<file path="src/rtl/mem_access_unit.sv">
// mem_access_unit
//   Load/store bridge between a single-cycle datapath and a multi-cycle req/ack data bus.
//   An aligned cpu_req is captured into registered bus_* outputs and held until the slave
//   acknowledges or the wait exceeds TIMEOUT cycles. The datapath is stalled meanwhile,
//   and load data comes back right-justified by the byte offset (zero-filled, unsigned).
//
// Ports
//   clk, rst            clock (rising edge), asynchronous active-low reset
//   cpu_req             datapath access request (level, held while stall=1)
//   cpu_addr            byte address
//   cpu_wea, cpu_wdata  lane-aligned store enables / data (wea==0 means load)
//   cpu_len             000 lbu, 001 lb, 010 lhu, 011 lh, 100 word
//   cpu_rdata           right-justified load data, valid with done
//   stall               hold the datapath this cycle
//   done, err           one-cycle completion pulse, error flag alongside it
//   misalign            combinational: request with illegal alignment/length
//   bus_req/we/addr/wea/wdata  registered bus request side
//   bus_ack, bus_err, bus_rdata  bus response side (err/rdata valid with ack)

module mem_access_unit #(
  parameter int unsigned TIMEOUT = 255
) (
  input  logic        clk,
  input  logic        rst,
  input  logic        cpu_req,
  input  logic [31:0] cpu_addr,
  input  logic [3:0]  cpu_wea,
  input  logic [31:0] cpu_wdata,
  input  logic [2:0]  cpu_len,
  output logic [31:0] cpu_rdata,
  output logic        stall,
  output logic        done,
  output logic        err,
  output logic        misalign,
  output logic        bus_req,
  output logic        bus_we,
  output logic [31:0] bus_addr,
  output logic [3:0]  bus_wea,
  output logic [31:0] bus_wdata,
  input  logic        bus_ack,
  input  logic        bus_err,
  input  logic [31:0] bus_rdata
);

  typedef enum logic [1:0] {IDLE, REQ, RESP} state_t;

  localparam logic [15:0] CNT_LAST = 16'(TIMEOUT - 1);

  state_t      state;
  logic [15:0] cnt;
  logic [1:0]  offset;
  logic        aligned;

  // Length codes outside the table are folded into "misaligned" so they never reach the bus.
  function automatic logic legal_access(input logic [2:0] len, input logic [1:0] a);
    case (len)
      3'b000, 3'b001: return 1'b1;
      3'b010, 3'b011: return a != 2'b11;
      3'b100:         return a == 2'b00;
      default:        return 1'b0;
    endcase
  endfunction

  function automatic logic [31:0] shift_rdata(input logic [31:0] w, input logic [1:0] o);
    return w >> {o, 3'b000};
  endfunction

  always_comb begin
    aligned  = legal_access(cpu_len, cpu_addr[1:0]);
    misalign = cpu_req & ~aligned;
    // The capture cycle in IDLE already stalls so the PC does not move past the access.
    stall    = (state == REQ) | ((state == IDLE) & cpu_req & aligned);
  end

  always_ff @(posedge clk or negedge rst) begin
    if (!rst) begin
      state     <= IDLE;
      cnt       <= '0;
      offset    <= '0;
      bus_req   <= 1'b0;
      bus_we    <= 1'b0;
      bus_addr  <= '0;
      bus_wea   <= '0;
      bus_wdata <= '0;
      cpu_rdata <= '0;
      done      <= 1'b0;
      err       <= 1'b0;
    end else begin
      done <= 1'b0;
      err  <= 1'b0;
      case (state)
        IDLE: begin
          if (cpu_req && aligned) begin
            bus_req   <= 1'b1;
            bus_we    <= |cpu_wea;
            bus_addr  <= {cpu_addr[31:2], 2'b00};
            bus_wea   <= cpu_wea;
            bus_wdata <= cpu_wdata;
            offset    <= cpu_addr[1:0];
            cnt       <= '0;
            state     <= REQ;
          end
        end
        REQ: begin
          // Ack wins over a timeout landing in the same cycle.
          if (bus_ack) begin
            bus_req <= 1'b0;
            if (!bus_we) cpu_rdata <= shift_rdata(bus_rdata, offset);
            err     <= bus_err;
            done    <= 1'b1;
            state   <= RESP;
          end else if (cnt == CNT_LAST) begin
            bus_req   <= 1'b0;
            cpu_rdata <= '0;
            err       <= 1'b1;
            done      <= 1'b1;
            state     <= RESP;
          end else begin
            cnt <= cnt + 16'd1;
          end
        end
        RESP: begin
          // cpu_req still high here belongs to the instruction being retired.
          state <= IDLE;
        end
        default: state <= IDLE;
      endcase
    end
  end

endmodule

</file>
<file path="config.mk">
export PLATFORM = ihp-sg13g2
export DESIGN_NAME = mem_access_unit
export DESIGN_NICKNAME = d
export VERILOG_FILES = /design/src/rtl/mem_access_unit.sv
export SDC_FILE = /design/constraint.sdc
export NUM_CORES = 1
export LEC_CHECK = 0
export ABC_AREA = 1
export BUFFER_PORTS_ARGS = -buffer_cell sg13g2_buf_2
export CAP_MARGIN = 25
export CELL_PAD_IN_SITES_DETAIL_PLACEMENT = 0
export CELL_PAD_IN_SITES_GLOBAL_PLACEMENT = 2
export CORE_UTILIZATION = 33
export DETAILED_ROUTE_END_ITERATION = 12
export PLACE_DENSITY_LB_ADDON = 0.1
export SETUP_SLACK_MARGIN = 0.05
export SLEW_MARGIN = 5
export SYNTH_ARGS = -nofsm -noshare
export SYNTH_HDL_FRONTEND = slang
export SYNTH_SLANG_ARGS = --single-unit
</file>
<file path="constraint.sdc">
create_clock -name clk -period 1.4 [get_ports clk]
set_clock_uncertainty 0.05 [all_clocks]
set_input_delay 0.14 -clock clk [delete_from_list [all_inputs] [get_ports clk]]
set_output_delay 0.14 -clock clk [all_outputs]
set_load 0.02 [all_outputs]
</file>
# ---- After elaboration in Yosys (flattened, before gate mapping)
# Index checks and enable logic that the tools add are counted.
dict set report totals {
  output_inout_bits 106
  inputBits 108
  ff_bits 122
  word_cells 65
}
dict set report classes {
  n_mux 21
  addsub 1
  bitwise_logic 5
  n_eq_ne 12
  n_reduce_logical 14
  shift 1
}
# operator count
set op_table {}
lappend op_table {{$mux 32} 3}
lappend op_table {{$mux 16} 3}
lappend op_table {{$pmux 16 s2} 1}
lappend op_table {{$shr 32x5->32} 1}
lappend op_table {{$add 16x1->16 const B} 1}
lappend op_table {{$eq 16x8->1 const B} 1}
lappend op_table {{$mux 1} 8}
lappend op_table {{$ne 2x2->1 const B} 4}
lappend op_table {{$eq 3x2->1 const B} 2}
lappend op_table {{$mux 2} 3}
lappend op_table {{$reduce_and 3->1} 2}
lappend op_table {{$logic_not 2->1} 2}
lappend op_table {{$pmux 2 s2} 1}
lappend op_table {{$reduce_and 2->1} 2}
lappend op_table {{$reduce_and 4->1} 1}
lappend op_table {{$reduce_bool 2->1} 2}
lappend op_table {{$reduce_or 2->1} 2}
lappend op_table {{$reduce_or 4->1} 1}
lappend op_table {{$and 1x1->1} 3}
lappend op_table {{$eq 3x1->1 const B} 1}
lappend op_table {{$eq 3x3->1 const B} 1}
lappend op_table {{$logic_not 3->1} 1}
lappend op_table {{$ne 3x2->1 const B} 1}
lappend op_table {{$pmux 1 s3} 1}
lappend op_table {{other kinds (6)} 6}

# ---- Longest topological paths before layout
# Gate-level depths: netlist of run 1.
dict set report logic_depth {
  word_depth 6
  mapped_depth 12
  mapped_depth_nobuf 11
}

# ---- Least setup slack after synthesis of run 1
# OpenSTA, ideal clock, no wires.
dict set report synth_path {
  path_kind {reg2reg}
  start {register cnt[5]}
  end {register cpu_rdata[17]}
  period_less_slack_ps 1134
  arrival_ps 957
  path_slack_ps 266
  setup_time_ps 126
  path_stages_with_launch 13
  required_time_ps 1224
  n_path_buf 2
  path_cell_list {dfrbpq_1 -> nand2_2 -> inv_2 -> nand2_2 -> nor2_2 -> nand2_2 -> nand2_2 -> nand2_2 -> nor2b_2 -> buf_8 -> buf_16 -> nand3_1 -> o21ai_1}
}
dict set report synth_between {
  elab_chain_len 3
}
# element line_no
set synth_lines {}
lappend synth_lines {{start, declared} 50} ;# logic [15:0] cnt;
lappend synth_lines {{start signal, assigned} 119} ;# cnt <= cnt + 16'd1;
lappend synth_lines {{$eq 16x8->1} 112} ;# end else if (cnt == CNT_LAST) begin
lappend synth_lines {{$reduce_bool 2->1 (no line)} n/a}
lappend synth_lines {{$reduce_and 3->1 (no line)} n/a}
lappend synth_lines {{end signal, assigned} 108} ;# if (!bus_we) cpu_rdata <= shift_rdata(bus_rdata, offset);
lappend synth_lines {{end, declared} 30} ;# output logic [31:0] cpu_rdata,
# Every way passes these cells.
# A chain may end at the register's enable or synchronous reset.

# ---- Final worst setup path of run 1
dict set report layout_path {
  start {register cnt[5]}
  end {register cpu_rdata[2]}
}
# The elaborated chain is that of the path after synthesis.

==> results.md, run 1 <==
* FP Rows at 46
* Residual DRC at 0
* CP Launch Type: flip-flop
* Post-route ant nets at 0
* CTS Buf Count at 49
* CTS tree: done
* Largest net degree at the start of global routing at 17
* H-tree depth at 5
* Starting Density at 33.6%
* CP required at 1.59 ns
* Top cells by count, synth: dfrbpq_1, mux2_1, inv_1
* Post-synthesis register bit count at 122
* Vias/cell at 5.28
* Initial antenna violation count at 0
* Max-fanout violation count at 1
* Area contributors post-synth: dfrbpq_1, mux2_1, o21ai_1
* Ratio of cells with drive above 1 in the final layout at 33.7%
* Top FF cell, synth: dfrbpq_1
* Setup bufs post-CTS at 0
* Post-synthesis mux area share at 14.3%
* Worst-path maximum fanout at 8
* Initial drt markers at 179
* Mapped Cells at 531
* Share of Yosys cell area claimed by the top area cell type at 58.2%
* Final Max Slew Viols at 0
* GRT Util Overall at 7.85%
* Post-synthesis xor/xnor area fraction at 0.141%
* Sequential-to-total area share from yosys stat at 58.2%
* # setup viols final at 0
* Critical path type: reg -> reg
* Synth warn at 1
* Slew HR at 90.7%
* Non-filler cells, final at 928
* Reg2Reg Launch Point: cnt[5]
* Compound-Gate Fraction of Synth Area at 5.71%
* Via count at 4,896
* Vias in the first global route at 5,481
* Placed cells at 794
* Largest family of logic cells by synthesized area: multiplexers
* Total gr overflow at 0
* Avg Inst Size Synth at 19.3 sq um
* Post-layout util at 50.3%
* Clock insertion delay at the later pin of the skew report at 0.36 ns
* Die area at 44,700 sq um
* Pleak at 1080 nW
* Post-Syn Area at 10,300 sq um
* Ports at 214
* Synth cell types at 29
* Crit path time final at 1.26 ns
* Max rail drop VDD at 17.9 mV
* CP Launch Point: cnt[5]
* Fill cells at 1,726
* Tapcell Cnt at 0
* Failing checks: max-fanout violations
* # diodes at 0
* Hold Path Class: in -> reg
* Outcome: complete, but fails checks
* Die X at 211 um
* Worst hold slack at 0.0390 ns
* Hpwl dp at 20,900 um
* Nets at 1,032
* GP Congestion at 0.584
* Critical path endpoint category: flip-flop
* Total Wirelength at 26,400 um
* Synth area leader: dfrbpq_1
* Die Y at 211 um
* Clock sink total at 122
* Clk pin slew, worst setup/hold paths at 0.02 ns
* Power per cell area at 926 nW/um^2
* CTS Buffer Depth at 3
* Hold path start: bus_rdata[16]
* # Max-Cap Violations at 0
* Fin crit share at 89.7%
* Simple-gate share of the synthesized area at 13.8%
* Clk root buf: buf_8
* Sum Neg Setup Slack at 0 ns
* Fmax at 796 MHz
* Worst path arrival time at 1.45 ns
* Core ar. at 30,500 sq um
* Most numerous cell in the Yosys netlist: dfrbpq_1
* Final Hold Viols at 0
* Worst slew pin tran at 0.233 ns
* Setup repair after global routing missed its margin: true
* First-pass GRT wire length at 39,400 um
* Pre-antenna DRT Iters at 4
* Area grow syn2layout at 49.5%
* Routed wire per std cell at 28.5 um
* Port buffer count at 211
==> worst paths after layout <==
path,cells after the start,slack [ns],end
max,11,0.14,cpu_rdata[2]
min,5,0.04,cpu_rdata[16]
max reg2reg,11,0.14,cpu_rdata[2]
min reg2reg,2,0.24,bus_wea[0]
max in group asynchronous,4,0.48,cpu_rdata[2]
min in group asynchronous,2,0.37,bus_wdata[7]
==> timing repair <==
action	4_1_cts	5_1_grt
hold endpoints to repair	79	0
hold buffers	79	0
setup endpoints to repair	0	17
resized for setup	0	3
==> routing by layer <==
layer / global-route usage (%) / up-vias / share of wire, % / wire (um)
Metal1: - / 2648 / - / -
Metal2: 18.4 / 2227 / 52 / 13700
Metal3: 13.5 / 21 / 48 / 12600
Metal4: 0 / 0 / 0.55 / 145
Metal5: 0 / - / 0 / 0
==> power by group <==
part           switching, mW  total, mW  internal, mW
sequential             0.410       6.54          6.13
combinational           1.55       2.94          1.39
clock                   1.34       4.74          3.39
total                   3.31       14.2          10.9
==> layout by cell type, fill, tap and decap left out <==
| cell | count |
|---|---|
| nor3_1 | 4 |
| buf_16 | 16 |
| mux2_1 | 81 |
| inv_2 | 3 |
| a22oi_1 | 1 |
| dlygate4sd3_1 | 79 |
| buf_4 | 9 |
| inv_1 | 74 |
| a21oi_1 | 11 |
| a21o_1 | 1 |
| nand3_1 | 33 |
| nand2_2 | 10 |
| nand2b_1 | 9 |
| buf_8 | 37 |
| nand2_1 | 61 |
| dfrbpq_1 | 122 |
| nand2b_2 | 2 |
| inv_4 | 1 |
| nor2_1 | 14 |
| nor2b_2 | 2 |
| nor3_2 | 2 |
| nor2_2 | 7 |
| o21ai_1 | 51 |
| xnor2_1 | 1 |
| nor2b_1 | 2 |
| buf_2 | 224 |
| buf_1 | 54 |
| nand4_1 | 14 |
| tielo | 2 |
| or3_1 | 1 |
==> layout make-up <==
| type | instances | area [sq um] | share of cell area, % |
|---|---|---|---|
| sequential | 122 | 5980 | 38.9 |
| timing repair buffer | 370 | 3940 | 25.6 |
| multi-input combinational | 307 | 3490 | 22.7 |
| clock buffer | 49 | 1500 | 9.79 |
| inverter | 72 | 403 | 2.62 |
| clock inverter | 6 | 32.7 | 0.213 |
| tie | 2 | 14.5 | 0.0945 |
==> registers in the layout, indices dropped and copies added (netlist names) <==
register   cells
bus_wdata     32
bus_we         1
err            1
cpu_rdata     32
done           1
bus_wea        4
cnt           16
bus_addr      30
state          2
bus_req        1
offset         2
==> metrics by stage <==
stage	total power [mW]	setup WS [ns]	instance area [sq um]
3_3_place_gp	9.42	0.105	12500
6_report	14.2	0.144	15400
2_1_floorplan	8.03	0.266	10300
5_1_grt	14.8	0.0230	15400
4_1_cts	14.3	0.0861	15300
3_5_place_dp	9.43	0.0631	12500
==> logic make-up (layout without fill, tap and decap cells) <==
kind of cell	after synthesis	in the layout
AND/OR/NAND/NOR	161	161
flip-flops	122	122
other	1	2
XOR/XNOR	1	1
buffers and inverters	101	497
multiplexers	81	81
AO/OA/AOI/OAI	64	64
==> critical path, cell delays in order (launching register included) <==
cell	delay (ns)
dfrbpq_1	0.22
nand2_2	0.08
inv_2	0.04
nand2_2	0.05
nor2_2	0.05
nand2_2	0.06
nand2_2	0.04
nand2_2	0.05
nor2b_2	0.08
buf_4	0.14
buf_4	0.12
mux2_1	0.16
Note: power is estimated with default switching activity, not from simulation.
==> inputs of run 2 (changes only) <==
--- a/config.mk
+++ b/config.mk
@@ -12,6 +12,7 @@
 export CELL_PAD_IN_SITES_GLOBAL_PLACEMENT = 2
 export CORE_UTILIZATION = 33
 export DETAILED_ROUTE_END_ITERATION = 12
+export GPL_TIMING_DRIVEN = 0
 export PLACE_DENSITY_LB_ADDON = 0.1
 export SETUP_SLACK_MARGIN = 0.05
 export SLEW_MARGIN = 5
==> run 2 against run 1 <==
Compared with the run above: highest routed layer unchanged; combinational power rose by 6%; the flow still finishes with violations (max-fanout violations); design area up 4.1%; sequential share of layout area shrank 1.4 points; first-iteration DRC count is 25% lower; largest cell class unchanged; hold slack better by 0.038 ns.
==> results.md, run 2 (synthesis gave the netlist of run 1 again) <==
* Outcome: complete, but fails checks (unchanged)
* Failing checks: max-fanout violations (unchanged)
* Reg2Reg Launch Point: cnt[13] (was cnt[5])
* Commonest non-fill, non-tap cell in the layout: buf_2 (unchanged)
* Clk root buf: buf_8 (unchanged)
* CTS tree: done (unchanged)
* Crit path time final at 1.33 ns (was 1.26 ns)
* # Max-Cap Violations at 0 (unchanged)
* Worst path arrival time at 1.51 ns (was 1.45 ns)
* Ports at 214 (unchanged)
* Hold Path Class: in -> reg (unchanged)
* Setup repair after global routing missed its margin: true (unchanged)
* Nets at 1,061 (was 1,032)
* Core ar. at 30,500 sq um (unchanged)
* Vias in the first global route at 5,700 (was 5,481)
* Slew HR at 90.0% (was 90.7%)
* Net switching power at 3.31 mW (about the same)
* Max-fanout violation count at 1 (unchanged)
* Clk pin slew, worst setup/hold paths at 0.03 ns (was 0.02 ns)
* Initial antenna violation count at 0 (unchanged)
* CP Launch Type: flip-flop (unchanged)
* Area grow syn2layout at 55.6% (was 49.5%)
* Clock share of power at 32.9% (was 33.3%)
* Residual DRC at 0 (unchanged)
* Max rail drop VDD at 16.8 mV (was 17.9 mV)
* Sum Neg Setup Slack at 0 ns (unchanged)
* Total gr overflow at 0 (unchanged)
* Clock sink total at 122 (unchanged)
* First-pass GRT wire length at 41,100 um (was 39,400 um)
* Worst hold slack at 0.0767 ns (was 0.0390 ns)
* Hpwl dp at 21,700 um (was 20,900 um)
* Pre-antenna DRT Iters at 4 (unchanged)
* Port buffer count at 211 (unchanged)
* Reg power frac at 45.4% (was 46.0%)
* Total Wirelength at 27,700 um (was 26,400 um)
* Vias/cell at 5.30 (was 5.28)
* Hold path start: bus_rdata[16] (unchanged)
* CP Launch Point: cnt[13] (was cnt[5])
* Pint at 11.0 mW (was 10.9 mW)
* Worst-path maximum fanout at 6 (was 8)
* Worst slew pin tran at 0.249 ns (was 0.233 ns)
* CP max-delay cell: dfrbpq_1 (unchanged)
* Die Y at 211 um (unchanged)
* Ratio of cells with drive above 1 in the final layout at 36.1% (was 33.7%)
* Critical path endpoint category: flip-flop (unchanged)
* Tapcell Cnt at 0 (unchanged)
* CTS Buf Count at 49 (unchanged)
* Cell Chain, Critical Path: nor2_2 > nand2_2 > nor2_2 > nand2_2 > nand2_2 > nand2_2 > nor2b_2 > buf_8 > buf_16 > buf_16 > buf_16 > nand3_1 > o21ai_1 (was nand2_2 > inv_2 > nand2_2 > nor2_2 > nand2_2 > nand2_2 > nand2_2 > nor2b_2 > buf_4 > buf_4 > mux2_1)
* H-tree depth at 5 (unchanged)
* Worst slack, placed at -0.489 ns (was 0.0631 ns)
* # diodes at 0 (unchanged)
* GP Congestion at 0.587 (was 0.584)
* Fin crit share at 94.8% (was 89.7%)
* Post-route ant nets at 0 (unchanged)
* Critical path type: reg -> reg (unchanged)
* GRT Util Overall at 8.24% (was 7.85%)
* CTS Buffer Depth at 3 (unchanged)
* Routed wire per std cell at 28.9 um (was 28.5 um)
* CP required at 1.58 ns (was 1.59 ns)
* # setup viols final at 0 (unchanged)
* Final Hold Viols at 0 (unchanged)
* Register area at 5990 sq um (was 5980 sq um)
* Initial drt markers at 135 (was 179)
* Critical Path Sink: cpu_rdata[19] (was cpu_rdata[2])
* Final Max Slew Viols at 0 (unchanged)
* Worst path max stage delay at 0.20 ns (was 0.22 ns)
* Starting Density at 33.6% (unchanged)
* Switching share of power at 23.1% (was 23.3%)
* Die X at 211 um (unchanged)
* Most frequent cells in the layout: buf_2, dfrbpq_1, mux2_1 (unchanged)
* Reg2Reg Depth at 13 (was 11)
* Clock insertion delay at the later pin of the skew report at 0.36 ns (about the same)
* Largest registers: bus_wdata (32), cpu_rdata (32), bus_addr (30) (unchanged)
* Reg2Reg Setup Slack at 0.07 ns (was 0.14 ns)
* Setup ws final at 0.0732 ns (was 0.144 ns)
* Power per cell area at 896 nW/um^2 (was 926 nW/um^2)
* Die area at 44,700 sq um (unchanged)
* Largest net degree at the start of global routing at 17 (unchanged)
* Via count at 5,072 (was 4,896)
* Total power at 14.3 mW (was 14.2 mW)
* Multi-input combinational cell area at 3530 sq um (was 3490 sq um)
* FP Rows at 46 (unchanged)
* Fmax at 754 MHz (was 796 MHz)
* CP most frequent cell: nand2_2 (unchanged)
* Pleak at 1060 nW (was 1080 nW)
* Combinational share of power at 21.7% (was 20.7%)
* Fill cells at 1,697 (was 1,726)
* Reg-to-Reg End: cpu_rdata[19] (was cpu_rdata[2])
## run 2: worst min-delay path by stage
stage                         end  depth (start not counted)
detailed placement  cpu_rdata[23]                          2
floorplan                     err                          1
global placement       bus_wea[0]                          2
finish              cpu_rdata[16]                          5
CTS                 cpu_rdata[23]                          5
global route        cpu_rdata[22]                          5
## run 2: through the flow
stage	instance area (sq um)	utilization, %	instances
final	16000	52.3	957
after detailed placement	12500	41.0	790
after global placement	12200	39.9	743
after global routing	16000	52.3	957
after CTS	15600	51.1	935
after floorplan	10300	-	532
## run 2: per-layer routing
metal,GRT usage [%],part of all wire (%),wire length (um)
Metal2,18.9,50,13700
Metal3,14.5,48,13400
Metal4,0,1.9,516
Metal5,0,0,0
## run 2: power by group through the flow
stage | clock network, mW | logic (mW) | registers [mW]
5_1_grt | 4.96 | 3.36 | 6.61
3_5_place_dp | 0 | 2.91 | 6.52
4_1_cts | 4.78 | 3.08 | 6.52
2_1_floorplan | 0 | 1.01 | 7.02
6_report | 4.72 | 3.11 | 6.50
3_3_place_gp | 0 | 2.81 | 6.54
## run 2: layout make-up
class                           instances  share of cell area [%]
Buffer                                 29                    2.78
Clock buffer                           49                    9.41
Clock inverter                          6                   0.204
Inverter                               72                    2.53
Multi-Input combinational cell        307                    22.1
Sequential cell                       122                    37.5
Tie cell                                2                  0.0908
Timing Repair Buffer                  370                    25.4
## run 2: critical path: cells and delay by family, from the launching register on
family | cells | cell delay, ns
simple gates | 8 | 0.56
buf+inv | 4 | 0.31
flops | 1 | 0.20
compound gates | 1 | 0.06
## run 2: timing repair
action,4_1_cts,5_1_grt
setup buffers,12,24
pin swaps,7,12
hold endpoints to repair,78,0
gates resized for setup,39,24
cloned,0,0
endpoints found under the setup margin,76,49
hold buffers,78,0
==> inputs of run 3 (changes only) <==
--- a/config.mk
+++ b/config.mk
@@ -10,7 +10,7 @@
 export CAP_MARGIN = 25
 export CELL_PAD_IN_SITES_DETAIL_PLACEMENT = 0
 export CELL_PAD_IN_SITES_GLOBAL_PLACEMENT = 2
-export CORE_UTILIZATION = 33
+export CORE_UTILIZATION = 30
 export DETAILED_ROUTE_END_ITERATION = 12
 export GPL_TIMING_DRIVEN = 0
 export PLACE_DENSITY_LB_ADDON = 0.1
==> constraint.sdc (replaced) <==
create_clock -name clk -period 1.13 [get_ports clk]
set_clock_uncertainty 0.05 [all_clocks]
set_input_delay 0.113 -clock clk [delete_from_list [all_inputs] [get_ports clk]]
set_output_delay 0.113 -clock clk [all_outputs]
set_load 0.02 [all_outputs]
==> run 3 against run 2 <==
Compared with the run above: the run ends with max-fanout violations, negative setup slack unresolved; global-route usage is 0.24 points lower; cell count is 2.2% higher; hold slack worse by 0.013 ns; sequential cell count unchanged; first-iteration DRC count rose by 84%; sequential power grew 24%; via count increased by 2.0%; critical endpoint is now cpu_rdata[20].
==> results.md, run 3 (synthesis gave the netlist of run 1 again) <==
* Ports at 214 (unchanged)
* Worst slack, placed at -0.702 ns (was -0.489 ns)
* CTS tree: done (unchanged)
* Commonest non-fill, non-tap cell in the layout: buf_2 (unchanged)
* Failing checks: max-fanout violations, negative setup slack (was max-fanout violations)
* CTS Buffer Depth at 3 (unchanged)
* Pleak at 1200 nW (was 1060 nW)
* Power per cell area at 1080 nW/um^2 (was 896 nW/um^2)
* GP Congestion at 0.577 (was 0.587)
* Sum Neg Setup Slack at -6.50 ns (was 0 ns)
* Starting Density at 30.7% (was 33.6%)
* Clock insertion delay at the later pin of the skew report at 0.36 ns (about the same)
* Total Wirelength at 29,400 um (was 27,700 um)
* Clock sink total at 122 (unchanged)
* Hpwl dp at 22,200 um (was 21,700 um)
* Core ar. at 33,400 sq um (was 30,500 sq um)
* Crit path time final at 1.33 ns (about the same)
* # setup viols final at 47 (was 0)
* Clk pin slew, worst setup/hold paths at 0.03 ns (about the same)
* Setup ws final at -0.196 ns (was 0.0732 ns)
* Worst slew pin tran at 0.294 ns (was 0.249 ns)
* # diodes at 0 (unchanged)
* Clock share of power at 32.5% (was 32.9%)
* Worst path bufs/invs at 5 (was 4)
* Port buffer count at 211 (unchanged)
* CTS Buf Count at 49 (unchanged)
* Post-route ant nets at 0 (unchanged)
* Switching share of power at 23.4% (was 23.1%)
* Initial antenna violation count at 0 (unchanged)
* Worst path arrival time at 1.51 ns (about the same)
* Hold path start: bus_rdata[3] (was bus_rdata[16])
* Final Max Slew Viols at 0 (unchanged)
* Initial drt markers at 249 (was 135)
* Die Y at 220 um (was 211 um)
* Fmax at 754 MHz (about the same)
* Total power at 18.2 mW (was 14.3 mW)
* Cell Chain, Critical Path: nand2_2 > inv_2 > nand2_2 > nor2_2 > nand2_2 > nand2_2 > nand2_2 > nor2b_2 > buf_8 > buf_16 > buf_16 > buf_16 > nand3_1 > o21ai_1 (was nor2_2 > nand2_2 > nor2_2 > nand2_2 > nand2_2 > nand2_2 > nor2b_2 > buf_8 > buf_16 > buf_16 > buf_16 > nand3_1 > o21ai_1)
* Hold Path Sink: cpu_rdata[3] (was cpu_rdata[16])
* Largest registers: bus_wdata (32), cpu_rdata (32), bus_addr (30) (unchanged)
* GRT Util Overall at 8.00% (was 8.24%)
* Die area at 48,400 sq um (was 44,700 sq um)
* Pint at 14.0 mW (was 11.0 mW)
* Worst hold slack at 0.0637 ns (was 0.0767 ns)
* Final Hold Viols at 0 (unchanged)
* Clk root buf: buf_8 (unchanged)
* Max rail drop VDD at 19.0 mV (was 16.8 mV)
* Largest net degree at the start of global routing at 17 (unchanged)
* Area grow syn2layout at 64.7% (was 55.6%)
* Nets at 1,080 (was 1,061)
* Reg2Reg Depth at 14 (was 13)
* Hold Path Class: in -> reg (unchanged)
* Die X at 220 um (was 211 um)
* CP Launch Type: flip-flop (unchanged)
* Outcome: complete, but fails checks (unchanged)
* CP max-delay cell: dfrbpq_2 (was dfrbpq_1)
* Worst hold stages at 5 (unchanged)
* FP Rows at 48 (was 46)
* Setup repair after global routing missed its margin: true (unchanged)
* Non-filler cells, final at 978 (was 957)
* Reg2Reg Setup Slack at -0.20 ns (was 0.07 ns)
* Net switching power at 4.27 mW (was 3.31 mW)
* Worst path max stage delay at 0.19 ns (was 0.20 ns)
* Slew HR at 88.3% (was 90.0%)
* Ratio of cells with drive above 1 in the final layout at 39.5% (was 36.1%)
* Crit path max-delay family: simple AND/OR/NAND/NOR gates (unchanged)
* # Max-Cap Violations at 0 (unchanged)
* Critical path endpoint category: flip-flop (unchanged)
* Residual DRC at 0 (unchanged)
* Vias in the first global route at 5,824 (was 5,700)
* Reg power frac at 44.3% (was 45.4%)
* Worst-path maximum fanout at 6 (unchanged)
* Fin crit share at 117% (was 94.8%)
* Max-fanout violation count at 1 (unchanged)
* First-pass GRT wire length at 43,200 um (was 41,100 um)
* Vias/cell at 5.29 (was 5.30)
* Critical path type: reg -> reg (unchanged)
* H-tree depth at 5 (unchanged)
* Pre-antenna DRT Iters at 4 (unchanged)
* Most frequent cells in the layout: buf_2, dfrbpq_1, mux2_1 (unchanged)
* CP most frequent cell: nand2_2 (unchanged)
* Tapcell Cnt at 0 (unchanged)
* Placed cells at 789 (was 790)
* Via count at 5,172 (was 5,072)
* Total gr overflow at 0 (unchanged)
* Combinational share of power at 23.2% (was 21.7%)
* Reg-to-Reg End: cpu_rdata[20] (was cpu_rdata[19])
* Routed wire per std cell at 30.0 um (was 28.9 um)
* CP required at 1.31 ns (was 1.58 ns)
* Reg2Reg Launch Point: cnt[7] (was cnt[13])
==> run 3: cell count changes in the layout (fill, tap and decap cells not counted), sizes merged <==
cell | before | now
buf | 370 | 391
==> run 3: cell type report <==
| type | count | area [sq um] |
|---|---|---|
| clock buffer | 51 | 1520 |
| multi-input combinational | 307 | 3580 |
| inverter | 72 | 408 |
| fill | 1859 | 16500 |
| tie | 2 | 14.5 |
| timing repair buffer | 389 | 4700 |
| clock inverter | 6 | 32.7 |
| sequential | 122 | 6000 |
| buffer | 29 | 668 |
==> run 3: how the worst max path moves through the flow <==
stage	start	endpoint	slack, ns	depth (start not counted)
3_5_place_dp	cnt[5]	cpu_rdata[20]	-0.70	14
5_1_grt	cnt[7]	cpu_rdata[20]	-0.30	14
4_1_cts	cnt[4]	cpu_rdata[20]	-0.18	14
2_1_floorplan	cnt[5]	cpu_rdata[17]	0.007	12
6_report	cnt[7]	cpu_rdata[20]	-0.20	14
3_3_place_gp	rst	cpu_rdata[5]	-0.85	1
==> run 3: through the flow <==
stage                     utilization [%]  instance area, sq um
after floorplan                         -                 10300
after global placement               36.5                 12200
after detailed placement             37.5                 12500
after CTS                            49.5                 16600
after global routing                 50.6                 16900
final                                50.6                 16900
==> run 3: power by group through the flow <==
| stage | Clock [mW] | Combinational (mW) | Sequential, mW |
|---|---|---|---|
| final | 5.92 | 4.23 | 8.07 |
| after global routing | 6.21 | 4.55 | 8.19 |
| after CTS | 5.99 | 4.13 | 8.09 |
| after detailed placement | 0 | 3.61 | 8.08 |
| after global placement | 0 | 3.49 | 8.11 |
| after floorplan | 0 | 1.25 | 8.71 |
==> run 3: repair_timing <==
item	in CTS	in global routing
resized for setup	101	37
endpoints found under the hold margin	82	0
setup buffers	41	18
pin swaps	17	19
endpoints found under the setup margin	110	108
hold buffers	78	0
==> run 3: layer usage <==
layer | wire [um] | global-route usage (%)
Metal5 | 0 | 0
Metal4 | 473 | 0.0727
Metal3 | 13300 | 13.2
Metal2 | 15600 | 19.3
==> run 3: worst register-to-register path: stages, from the launching register on <==
cell,delay [ns]
dfrbpq_2,0.19
nand2_2,0.06
inv_2,0.03
nand2_2,0.06
nor2_2,0.08
nand2_2,0.06
nand2_2,0.04
nand2_2,0.05
nor2b_2,0.12
buf_8,0.12
buf_16,0.07
buf_16,0.07
buf_16,0.06
nand3_1,0.08
o21ai_1,0.06
